$ cat src/rtl/mvau_axis.sv
// Matrix-vector activation unit with an AXI-stream-like handshake: streams SIMD-wide
// activation beats against a locally stored weight RAM, emitting PE output lanes per step.
module mvau_axis #(
    parameter int MatrixW = 4,
    parameter int MatrixH = 4,
    parameter int SIMD    = 2,
    parameter int PE      = 2,
    parameter int TSrcI   = 8,
    parameter int TW      = 8,
    parameter int TDstI   = 16,
    localparam int SF           = MatrixW / SIMD,
    localparam int NF           = MatrixH / PE,
    localparam int WMEM_DEPTH   = SF * NF,
    localparam int WMEM_ADDR_BW = ($clog2(WMEM_DEPTH) > 1) ? $clog2(WMEM_DEPTH) : 1
) (
    input  logic                         clk,
    input  logic                         rst_n,
    input  logic [SIMD*TSrcI-1:0]        in,
    input  logic                         in_v,
    output logic                         in_rdy,
    output logic [PE*TDstI-1:0]          out,
    output logic                         out_v,
    input  logic                         out_rdy,
    input  logic                         wgt_we,
    input  logic [WMEM_ADDR_BW-1:0]      wgt_addr,
    input  logic [PE*SIMD*TW-1:0]        wgt_data,
    output logic                         busy
);
    localparam int SF_BW = ($clog2(SF) > 1) ? $clog2(SF) : 1;
    localparam int NF_BW = ($clog2(NF) > 1) ? $clog2(NF) : 1;
    localparam logic [SF_BW-1:0]        SF_LAST = SF_BW'(SF - 1);
    localparam logic [NF_BW-1:0]        NF_LAST = NF_BW'(NF - 1);
    localparam logic [WMEM_ADDR_BW-1:0] SF_A    = WMEM_ADDR_BW'(SF);
    localparam logic [WMEM_ADDR_BW:0]   DEPTH_X = (WMEM_ADDR_BW + 1)'(WMEM_DEPTH);

    typedef enum logic {FILL, REUSE} state_t;

    state_t                    state_q, state_d;
    logic [SF_BW-1:0]          sf_q;
    logic [NF_BW-1:0]          nf_q;
    logic [PE*SIMD*TW-1:0]     wmem [WMEM_DEPTH];
    logic [SIMD*TSrcI-1:0]     abuf [SF];
    logic signed [TDstI-1:0]   acc_p0 [PE];
    logic [PE*TDstI-1:0]       out_p1;
    logic                      vld_p1;

    logic                      last, nf_last, idle, stall, step;
    logic [SIMD*TSrcI-1:0]     act;
    logic [WMEM_ADDR_BW-1:0]   rd_addr;
    logic [PE*SIMD*TW-1:0]     wrow;
    logic signed [TDstI-1:0]   sum_c [PE];

    // Dot product of one PE lane; products and the running sum wrap at TDstI bits.
    function automatic logic signed [TDstI-1:0] lane_dot(
        input logic [SIMD*TSrcI-1:0] a,
        input logic [PE*SIMD*TW-1:0] w,
        input int                    p
    );
        logic signed [TDstI-1:0]      s_acc;
        logic signed [TSrcI-1:0]      x;
        logic signed [TW-1:0]         k;
        logic signed [TSrcI+TW-1:0]   prod;
        s_acc = '0;
        for (int s = 0; s < SIMD; s++) begin
            x     = a[s*TSrcI +: TSrcI];
            k     = w[(p*SIMD+s)*TW +: TW];
            prod  = (TSrcI+TW)'(x) * (TSrcI+TW)'(k);
            s_acc = s_acc + TDstI'(prod);
        end
        return s_acc;
    endfunction

    assign last    = (sf_q == SF_LAST);
    assign nf_last = (nf_q == NF_LAST);
    assign idle    = (state_q == FILL) && (sf_q == '0) && (nf_q == '0) && !vld_p1;
    assign busy    = !idle;
    assign stall   = last && vld_p1 && !out_rdy;
    assign in_rdy  = (state_q == FILL) && !stall;
    assign step    = (state_q == FILL) ? (in_v && in_rdy) : !stall;
    assign act     = (state_q == FILL) ? in : abuf[sf_q];
    assign rd_addr = WMEM_ADDR_BW'(nf_q) * SF_A + WMEM_ADDR_BW'(sf_q);
    assign wrow    = wmem[rd_addr];
    assign out     = out_p1;
    assign out_v   = vld_p1;

    always_comb begin
        for (int p = 0; p < PE; p++) begin
            sum_c[p] = ((sf_q == '0) ? TDstI'(0) : acc_p0[p]) + lane_dot(act, wrow, p);
        end
    end

    always_comb begin
        state_d = state_q;
        if (step && last) begin
            if (state_q == FILL && nf_q == '0 && NF > 1) begin
                state_d = REUSE;
            end else if (state_q == REUSE && nf_last) begin
                state_d = FILL;
            end
        end
    end

    always_ff @(posedge clk) begin
        if (!rst_n) begin
            state_q <= FILL;
            sf_q    <= '0;
            nf_q    <= '0;
            vld_p1  <= 1'b0;
        end else begin
            state_q <= state_d;
            if (step) begin
                sf_q <= last ? '0 : sf_q + SF_BW'(1);
                if (last) begin
                    nf_q <= nf_last ? '0 : nf_q + NF_BW'(1);
                end
            end
            // A freshly completed vector takes priority over clearing on handshake.
            if (step && last) begin
                vld_p1 <= 1'b1;
            end else if (out_rdy) begin
                vld_p1 <= 1'b0;
            end
        end
    end

    // p0: per-lane accumulation; p1: completed sums held for the consumer.
    always_ff @(posedge clk) begin
        if (!rst_n) begin
            for (int p = 0; p < PE; p++) acc_p0[p] <= '0;
            out_p1 <= '0;
        end else if (step) begin
            for (int p = 0; p < PE; p++) acc_p0[p] <= sum_c[p];
            if (last) begin
                for (int p = 0; p < PE; p++) out_p1[p*TDstI +: TDstI] <= sum_c[p];
            end
        end
    end

    always_ff @(posedge clk) begin
        if (wgt_we && idle && ({1'b0, wgt_addr} < DEPTH_X)) begin
            wmem[wgt_addr] <= wgt_data;
        end
        if (step && state_q == FILL) begin
            abuf[sf_q] <= in;
        end
    end
endmodule

$ cat config.mk
export PLATFORM = asap7
export DESIGN_NAME = mvau_axis
export DESIGN_NICKNAME = d
export VERILOG_FILES = /design/src/rtl/mvau_axis.sv
export SDC_FILE = /design/constraint.sdc
export NUM_CORES = 1
export LEC_CHECK = 0
export ABC_AREA = 1
export BUFFER_PORTS_ARGS = -buffer_cell BUFx2_ASAP7_75t_R
export CORE_ASPECT_RATIO = 0.9
export CORE_MARGIN = 1
export CORE_UTILIZATION = 42
export CORNER = TC
export DETAILED_ROUTE_END_ITERATION = 16
export MAX_ROUTING_LAYER = M5
export PLACE_DENSITY = 0.72
export SETUP_SLACK_MARGIN = 2.0
export SLEW_MARGIN = 20
export SYNTH_ARGS = -nofsm -noshare
export SYNTH_HDL_FRONTEND = slang
export SYNTH_SLANG_ARGS = --single-unit
$ cat constraint.sdc
# times in ps, capacitances in fF
create_clock -name clk -period 970 [get_ports clk]
set_clock_uncertainty 20 [all_clocks]
set_input_delay 48.5 -clock clk [delete_from_list [all_inputs] [get_ports clk]]
set_output_delay 48.5 -clock clk [all_outputs]
set_load 0.5 [all_outputs]
==> qor.csv, run 1 <==
stage;metric;value;unit
place;place_inst;2998;
timing;fmax;1041;MHz
status;outcome;finished clean;
synthesis;yosys_warnings;1;
layout;diodes;0;
setup_path;cp_common_cell;FAx1;
hold_path;worstHoldPathType;in -> reg;
synthesis;synth-seq-cells;229;
setup_path;critPathSlowestCell;DFFHQNx3;
synthesis;ys_seq_area_frac;0.2101;
timing;relSlewSlack;0.2099;
drt;route.m3.wl;3.347;mm
drt;vias;21556;
cts;path_clk_slew;17;ps
layout;nFillCells;3687;
floorplanning;core_region_area;750.2;um^2
synthesis;syn_area;317.9;um^2
synthesis;ys_async_sr_fraction;0;
place;dpl.hpwl;5.166;mm
drt;drt-total-wl;6.600;mm
synthesis;synth_nets;2997;
floorplanning;fp.dieH;28.10;um
setup_path;path_class;reg -> reg;
cts;h-tree-depth;1;
global_routing;grt_max_degree;65;
global_routing;grt_pass1_vias;19991;
timing;fin_crit_sh;0.9900;
setup_path;cp-startpoint;last;
global_routing;globalRouteOverflowTotal;0;
drt;postRouteAntennaNets;0;
floorplanning;ios;90;
drt;wl_per_cell;2.019;um
floorplanning;initial_core_util;0.4237;
synthesis;synth_area_per_cell;0.1183;um^2
synthesis;synthCells;2688;
place;numPortBuffers;89;
timing;whs;3.075;ps
layout;drive_above_1_share;0.3610;
setup_path;r2r-end;acc_p0[0][14];
place;preCtsSetupSlack;-22.23;ps
layout;final_cells;3269;
layout;finish.utilization;0.4784;
flow_run;maxCapViolations;0;
setup_path;ff2ff_setup_slack;10;ps
layout;final_cell_mix;INVx1, NOR2x1, FAx1;
drt;drt-initial-drc-count;398;
layout;area_delta_synth_final;12.92;%
timing;rsz0062_at_grt;yes;
floorplanning;rows;96;
setup_path;cp-end-kind;flop;
layout;layout_commonest_cell;INVx1;
cts;numCtsBuffers;15;
floorplanning;dieArea;871.0;um^2
setup_path;r2r_cells;33;
drt;m2Wirelength;2.541;mm
cts;clkSinkCount;229;
cts;clock_latency;89;ps
cts;tritoncts;built;
timing;setup_viol;0;
timing;drv_slew;0;
setup_path;r2r_start;last;
timing;tightest_slew;252.8;ps
cts;clockBufferDepth;3;
setup_path;cp.arrival;1005;ps
timing;min_period;960.3;ps
place;gp_congestion;0.6693;
floorplanning;fp.dieW;31.00;um
global_routing;grt_usage;0.1186;
timing;hold_viol;0;
setup_path;critPathMaxFanout;8;
synthesis;synth_ff_type;DFFHQNx1;
drt;drc;0;
drt;dr.pass1.iters;6;
synthesis;synth_cell_type_count;42;
global_routing;grt_first_pass_wirelength;10.37;mm
timing;timing.final.ws_setup;9.660;ps
layout;fin_nets;3331;
setup_path;startpoint_type;flop;
setup_path;crit_end;acc_p0[0][14];
setup_path;critPathMaxStageDelay;76;ps
drt;wl_m4;616;um
setup_path;cp.required;1014;ps
drt;routed_via_density;6.594;
cts;cts_root_buf;BUFx8;
-- synth_stat cells, types with 9 or more instances --
library cell,count,share of area
AO22x1,27,0.011
OAI22x1,21,0.0096
BUFx2,71,0.016
BUFx3,32,0.0088
DFFHQNx1,229,0.21
OR2x2,14,0.0039
AO21x1,135,0.037
INVx2,9,0.0017
NAND2x1,256,0.070
AOI21x1,42,0.015
XOR2x2,180,0.091
NOR2x1,276,0.076
AND3x1,24,0.0066
INVx1,534,0.073
OAI21x1,85,0.031
NAND2x2,13,0.0060
XNOR2x2,49,0.025
OA21x2,138,0.044
AND2x2,182,0.050
AO32x1,37,0.014
FAx1,254,0.16
-- layout make-up --
type	instances	area, um^2	share of cell area
clock inverters	3	0.8165	0.002275
clock buffers	20	5.001	0.01393
inverters	547	24.36	0.06788
repair inverters	1	0.08748	0.0002437
repair buffers	438	38.01	0.1059
multi-input cells	1790	216.8	0.6040
flip-flops and latches	229	66.82	0.1862
well taps	241	7.028	0.01958
-- logic make-up (layout without fill, tap and decap cells) --
logic type / after synthesis / in the layout / synth area share
and+or+nand+nor: 798 / 798 / 0.2262
buffers and inverters: 669 / 1009 / 0.1114
AOI/OAI and AO/OA: 496 / 496 / 0.1676
adders and majority gates: 262 / 262 / 0.1664
xor gates and xnor gates: 234 / 234 / 0.1183
DFF: 229 / 229 / 0.2101
-- state kept, by name (all words and copies together), names as in the netlist, named ones only --
register  flops
abuf         32
wmem        128
last          1
out_v         1
nf_last       1
acc_p0       32
out          32
state_q       1
-- through the flow --
| stage | setup TNS (ps) | instance area (um^2) |
|---|---|---|
| 2_1_floorplan | 0 | 318.0 |
| 3_3_place_gp | -20.36 | 330.0 |
| 3_5_place_dp | -44.64 | 330.0 |
| 4_1_cts | 0 | 349.4 |
| 5_1_grt | -132.5 | 358.9 |
| 6_report | 0 | 358.9 |
-- worst min-delay path by stage --
stage / start / endpoint / cells past startpoint / slack, ps
detailed placement: acc_p0[0][18] / acc_p0[0][18] / 1 / 32
global placement: acc_p0[0][18] / acc_p0[0][18] / 1 / 32
floorplan: acc_p0[0][18] / acc_p0[0][18] / 1 / 30
global route: wgt_data[14] / wmem[2][14] / 4 / -0.3
finish: wgt_data[14] / wmem[0][14] / 4 / 3
CTS: in_v / last / 4 / 0.08
-- timing repair --
item / CTS / global route
setup buffers: 23 / 73
hold endpoints to repair: 161 / 2
endpoints found under the setup margin: 6 / 12
pin swaps: 27 / 127
hold buffers: 146 / 1
gates cloned: 3 / 2
gates resized for setup: 7 / 51
-- worst max-delay path: cells and delay by family, from the launching register on --
family,cells,cell delay [ps]
buf+inv,12,243
fa+ha+maj,6,225
compound gates,8,205
xor+xnor,3,95
flops,1,76
simple gates,4,64
-- metal layers --
layer,GRT usage,up-vias,share of wire
M7,-,-,0
M6,-,0,0
M5,0.008835,0,0.014
M4,0.01654,86,0.093
M3,0.1911,1029,0.51
M2,0.2243,12188,0.39
M1,-,8253,-
Power of run 1 is left out: the tool's default activity adds up to more than one toggle a clock period on the data nets, which glitch-free logic cannot reach.
==> run 2, diff against run 1 <==
Settings changed: ABC_AREA 1 to not set.
==> run 2 against run 1 <==
Against the previous run:
- critical path type unchanged
- hold slack worse by 0.29 ps
- synthesized cell count decreased by 3.2%
- cell area is 0.91% higher
- critical path depth fell by 5
- maximum frequency decreased by 4.9%
- non-clock buffer count up 120
- the flow now finishes with violations (negative setup slack)
- via count up 2.0%
- synthesized area is 2.3% lower
- cell count is essentially flat
- critical endpoint is now out[14]
- first-iteration DRC count increased by 35%
==> qor.csv, run 2 <==
stage;metric;value;unit
floorplanning;core_region_area;734.1;um^2
setup_path;cp_common_cell;MAJx2;
drt;drt-total-wl;6.816;mm
synthesis;yosys_warnings;1;
hold_path;worstHoldPathType;in -> reg;
timing;setup_viol;12;
global_routing;grt_pass1_vias;20483;
cts;numCtsBuffers;15;
global_routing;grt_usage;0.1272;
place;numPortBuffers;89;
global_routing;globalRouteOverflowTotal;0;
status;outcome;finished, violations left;
timing;tightest_slew;241.6;ps
timing;min_period;1010;ps
cts;clockBufferDepth;3;
synthesis;syn_area;310.5;um^2
drt;postRouteAntennaNets;0;
timing;drv_slew;0;
synthesis;synth_ff_type;DFFHQNx1;
timing;fin_crit_sh;1.041;
place;gp_congestion;0.6725;
drt;drt-initial-drc-count;539;
synthesis;synth_top_area_cell;DFFHQNx1;
layout;regMostFlops;wmem;
synthesis;synthTopCellsByCount;INVx1, FAx1, NOR2x1, DFFHQNx1, AO21x1;
setup_path;critPathSlowestCell;DFFHQNx3;
setup_path;cp.arrival;1060;ps
synthesis;netlist_top_cells_area;DFFHQNx1, FAx1, XNOR2x2;
cts;tritoncts;built;
synthesis;synthMostInstantiatedCell;INVx1;
synthesis;ys_seq_area_frac;0.2151;
floorplanning;rows;95;
synthesis;synth-seq-cells;229;
cts;cts_root_buf;BUFx8;
floorplanning;fp.dieH;27.79;um
cts;clock_latency;87;ps
timing;relSlewSlack;0.2451;
synthesis;yosysTopAreaCellShare;0.2151;
synthesis;synth_nets;2910;
layout;layout_commonest_cell;INVx1;
layout;finish.utilization;0.4934;
cts;h-tree-depth;1;
synthesis;synth_cell_type_count;39;
layout;final_cells;3270;
layout;fin_nets;3333;
layout;largest_register_ffs;128;
floorplanning;fp.dieW;30.66;um
timing;timing.final.ws_setup;-40.05;ps
floorplanning;dieArea;852.2;um^2
floorplanning;ios;90;
place;place_inst;3039;
place;dpl.hpwl;5.418;mm
drt;drc;0;
setup_path;cp.required;1020;ps
timing;rsz0062_at_grt;yes;
setup_path;critPathMaxStageDelay;82;ps
status;violations;negative setup slack;
floorplanning;initial_core_util;0.4230;
layout;area_delta_synth_final;16.65;%
layout;final_cell_mix;INVx1, BUFx3, FAx1;
global_routing;grt_max_degree;65;
drt;dr.pass1.iters;6;
cts;clkSinkCount;229;
setup_path;cp-end-kind;flop;
layout;diodes;0;
drt;routed_via_density;6.723;
flow_run;maxCapViolations;0;
setup_path;startpoint_type;flop;
global_routing;grt_first_pass_wirelength;10.78;mm
synthesis;synthCells;2601;
setup_path;critPathMaxFanout;7;
cts;path_clk_slew;19;ps
timing;hold_viol;0;
drt;vias;21983;
setup_path;path_class;reg -> reg;
drt;wl_per_cell;2.084;um
timing;fmax;990.1;MHz
synthesis;ys_async_sr_fraction;0;
synthesis;synth_area_per_cell;0.1194;um^2
layout;drive_above_1_share;0.4133;
[run 2: changes by cell type in the layout (fill, tap and decap cells not counted), moves of 37 or more]
cell / change
OA21x2: -123
OAI21x1: -48
OA211x2: +82
AO21x1: +73
NOR2x1: -42
XNOR2x2: +99
XOR2x2: -111
AOI21x1: -37
BUFx3: +102
NAND2x1: -82
MAJx2: +49
INVx1: -48
[run 2: per-stage QoR]
| stage | setup TNS, ps | hold WS (ps) | worst slack (ps) | cell area (um^2) |
|---|---|---|---|---|
| floorplan | -320.9 | 30.69 | -52.22 | 311.8 |
| global placement | -338.8 | 33.08 | -46.51 | 335.9 |
| detailed placement | -493.0 | 33.91 | -62.56 | 335.9 |
| CTS | -178.4 | 0.2268 | -32.46 | 358.7 |
| global route | -651.7 | 0.07215 | -71.98 | 362.2 |
| finish | -219.3 | 2.787 | -40.05 | 362.2 |
[run 2: per-layer routing]
layer | global-route usage | wire [um] | up-vias
M1 | - | - | 8243
M2 | 0.2476 | 2641 | 12409
M3 | 0.1963 | 3355 | 1225
M4 | 0.01814 | 697 | 106
M5 | 0.01285 | 123 | 0
M6 | - | 0 | 0
M7 | - | 0 | -
[run 2: cell type report]
| cell class | instances | area, um^2 |
|---|---|---|
| Sequential cell | 229 | 66.81 |
| Timing Repair Buffer | 558 | 49.63 |
| Fill cell | 3657 | 371.9 |
| Multi-Input combinational cell | 1730 | 210.7 |
| Timing Repair inverter | 1 | 0.1166 |
| Inverter | 489 | 21.56 |
| Tap cell | 238 | 6.940 |
| Clock inverter | 4 | 0.8456 |
| Clock buffer | 21 | 5.628 |
[run 2: cells by family (layout without fill, tap and decap cells)]
logic type | count (synthesis) | in the layout | synth area share
buffers and inverters | 642 | 1073 | 0.1119
flip-flops | 229 | 229 | 0.2151
AO/OA/AOI/OAI | 426 | 426 | 0.1420
adder cells (fa/ha/maj) | 311 | 311 | 0.1911
AND/OR/NAND/NOR | 753 | 753 | 0.2150
XOR/XNOR | 240 | 240 | 0.1250
[run 2: worst paths after layout]
kind                               from  cells after the start         end  slack (ps)
worst max-delay path               last                     28     out[14]         -40
worst min-delay path              in[0]                      4  abuf[1][0]           3
worst min register to register  out[13]                      1     out[13]          33
worst max register to register     last                     28     out[14]         -40
[run 2: timing repair]
action,in CTS,in global routing
gates cloned,3,2
endpoints found under the setup margin,14,16
gates resized for setup,47,31
setup buffers,40,23
pin swaps,47,39
hold buffers,138,4
endpoints found under the hold margin,162,7
[run 2: worst max-delay path, delay by kind of cell (launching register included)]
family | cells | cell delay [ps]
fa+ha+maj | 14 | 525
compound gates | 3 | 101
xor+xnor | 2 | 65
buf+inv | 7 | 158
flops | 1 | 82
simple gates | 2 | 37
Power of run 2 is left out for the same reason.
==> run 3, diff against run 2 <==
Settings changed: PLACE_DENSITY 0.72 to 0.7.
Clock period 970 ps to 1040 ps, I/O delays scaled along.
==> run 3 against run 2 <==
Against the previous run:
- wire length is 1.7% lower
- cell count is 5.9% lower
- the flow now finishes without violations
- setup slack better by 50 ps
- largest cell class unchanged
==> qor.csv, run 3 (synthesized netlist as in run 2, its figures left out) <==
stage;metric;value;unit
setup_path;cp.arrival;1077;ps
drt;wl_per_cell;2.178;um
layout;diodes;0;
global_routing;grt_max_degree;65;
timing;setup_viol;0;
layout;regMostFlops;wmem;
setup_path;ff2ff_setup_slack;10;ps
hold_path;worstHoldPathType;in -> reg;
setup_path;cp_common_cell;MAJx2;
layout;finish.utilization;0.4688;
setup_path;r2r_start;last;
place;dpl.hpwl;5.363;mm
setup_path;worst-path-buf-inv;8;
timing;tightest_slew;248.9;ps
flow_run;maxCapViolations;0;
layout;ff_latch_area;66.81;um^2
floorplanning;fp.dieH;27.79;um
global_routing;grt_usage;0.1239;
setup_path;crit_end;out[31];
cts;cts_root_buf;BUFx8;
drt;drt-initial-drc-count;573;
setup_path;path_class;reg -> reg;
setup_path;cp-end-kind;flop;
layout;largest_register_ffs;128;
drt;dr.pass1.iters;4;
global_routing;grt_pass1_vias;19612;
setup_path;crit_cells;30;
drt;routed_via_density;6.878;
timing;hold_viol;0;
setup_path;critPathTopFamily;adder cells;
timing;rsz0062_at_grt;yes;
setup_path;cp-startpoint;last;
setup_path;r2r-end;out[31];
timing;drv_slew;0;
floorplanning;dieArea;852.2;um^2
setup_path;critPathSlowestCell;DFFHQNx3;
layout;fin_nets;3139;
setup_path;cp.required;1087;ps
setup_path;critPathMaxFanout;7;
floorplanning;rows;95;
status;outcome;finished clean;
setup_path;startpoint_type;flop;
global_routing;grt_first_pass_wirelength;10.54;mm
drt;vias;21163;
drt;drt-total-wl;6.703;mm
cts;path_clk_slew;18;ps
layout;multi_input_area;210.3;um^2
cts;clock_latency;87;ps
layout;layout_commonest_cell;INVx1;
drt;postRouteAntennaNets;0;
layout;nFillCells;3558;
setup_path;critPathMaxStageDelay;80;ps
global_routing;globalRouteOverflowTotal;0;
floorplanning;initial_core_util;0.4230;
floorplanning;fp.dieW;30.66;um
cts;clkSinkCount;229;
floorplanning;ios;90;
cts;tritoncts;built;
timing;finalSetupTns;0;ps
place;numPortBuffers;89;
cts;numCtsBuffers;15;
drt;wl_m4;750;um
timing;fin_crit_sh;0.9907;
timing;min_period;1030;ps
cts;clockBufferDepth;3;
drt;drc;0;
drt;route.m3.wl;3.171;mm
timing;relSlewSlack;0.2223;
setup_path;r2r_cells;30;
floorplanning;core_region_area;734.1;um^2
place;preCtsSetupSlack;-24.86;ps
timing;fmax;970.6;MHz
place;gp_congestion;0.7071;
cts;h-tree-depth;1;
drt;m2Wirelength;2.665;mm
layout;final_cell_mix;INVx1, FAx1, NOR2x1;
layout;area_delta_synth_final;10.83;%
layout;drive_above_1_share;0.3713;
timing;timing.final.ws_setup;9.686;ps
[run 3: area by class of cell]
| type | instances | area share |
|---|---|---|
| clock buffer | 20 | 0.01559 |
| clock inverter | 6 | 0.003305 |
| inverter | 489 | 0.06326 |
| multi-input combinational | 1730 | 0.6111 |
| sequential | 229 | 0.1941 |
| tap | 238 | 0.02017 |
| timing repair buffer | 364 | 0.09232 |
| timing repair inverter | 1 | 0.0001271 |
[run 3: per-layer routing]
layer  global-route usage  part of all wire  vias up
M1                      -                 -     7853
M7                      -                 0        -
M4                0.02721              0.11       91
M6                      -                 0        0
M3                 0.1832              0.47     1277
M2                 0.2436              0.40    11942
M5                0.01057             0.017        0
[run 3: how the worst min path moves through the flow]
stage,start,endpoint,slack [ps],cells past startpoint
after floorplan,out[31],out[31],31,1
after global placement,out[17],out[17],33,1
after detailed placement,out[31],out[31],33,1
after CTS,wgt_data[12],wmem[3][12],0.03,4
after global routing,wgt_data[17],wmem[2][17],-0.02,4
final,wgt_data[14],wmem[1][14],4,4
[run 3: worst register-to-register path: cells and delay by family, from the launching register on]
kind	cells	stage delay [ps]
fa+ha+maj	14	479
simple gates	3	90
flops	1	80
xor+xnor	3	109
compound gates	2	58
buf+inv	8	176
[run 3: through the flow]
stage          instance area [um^2]  hold slack (ps)  cells
6_report                      344.1            4.268   3077
3_5_place_dp                  321.6            32.92   2883
2_1_floorplan                 310.8            30.69   2601
3_3_place_gp                  321.6            33.05   2883
5_1_grt                       344.1         -0.01568   3077
4_1_cts                       336.8          0.03204   3024
[run 3: repair_timing]
action	CTS	global route
setup buffers	10	47
cloned	0	5
gates resized for setup	1	53
hold endpoints to repair	163	4
hold buffers	105	2
pin swaps	12	64
endpoints found under the setup margin	8	8
Power of run 3 is left out for the same reason.
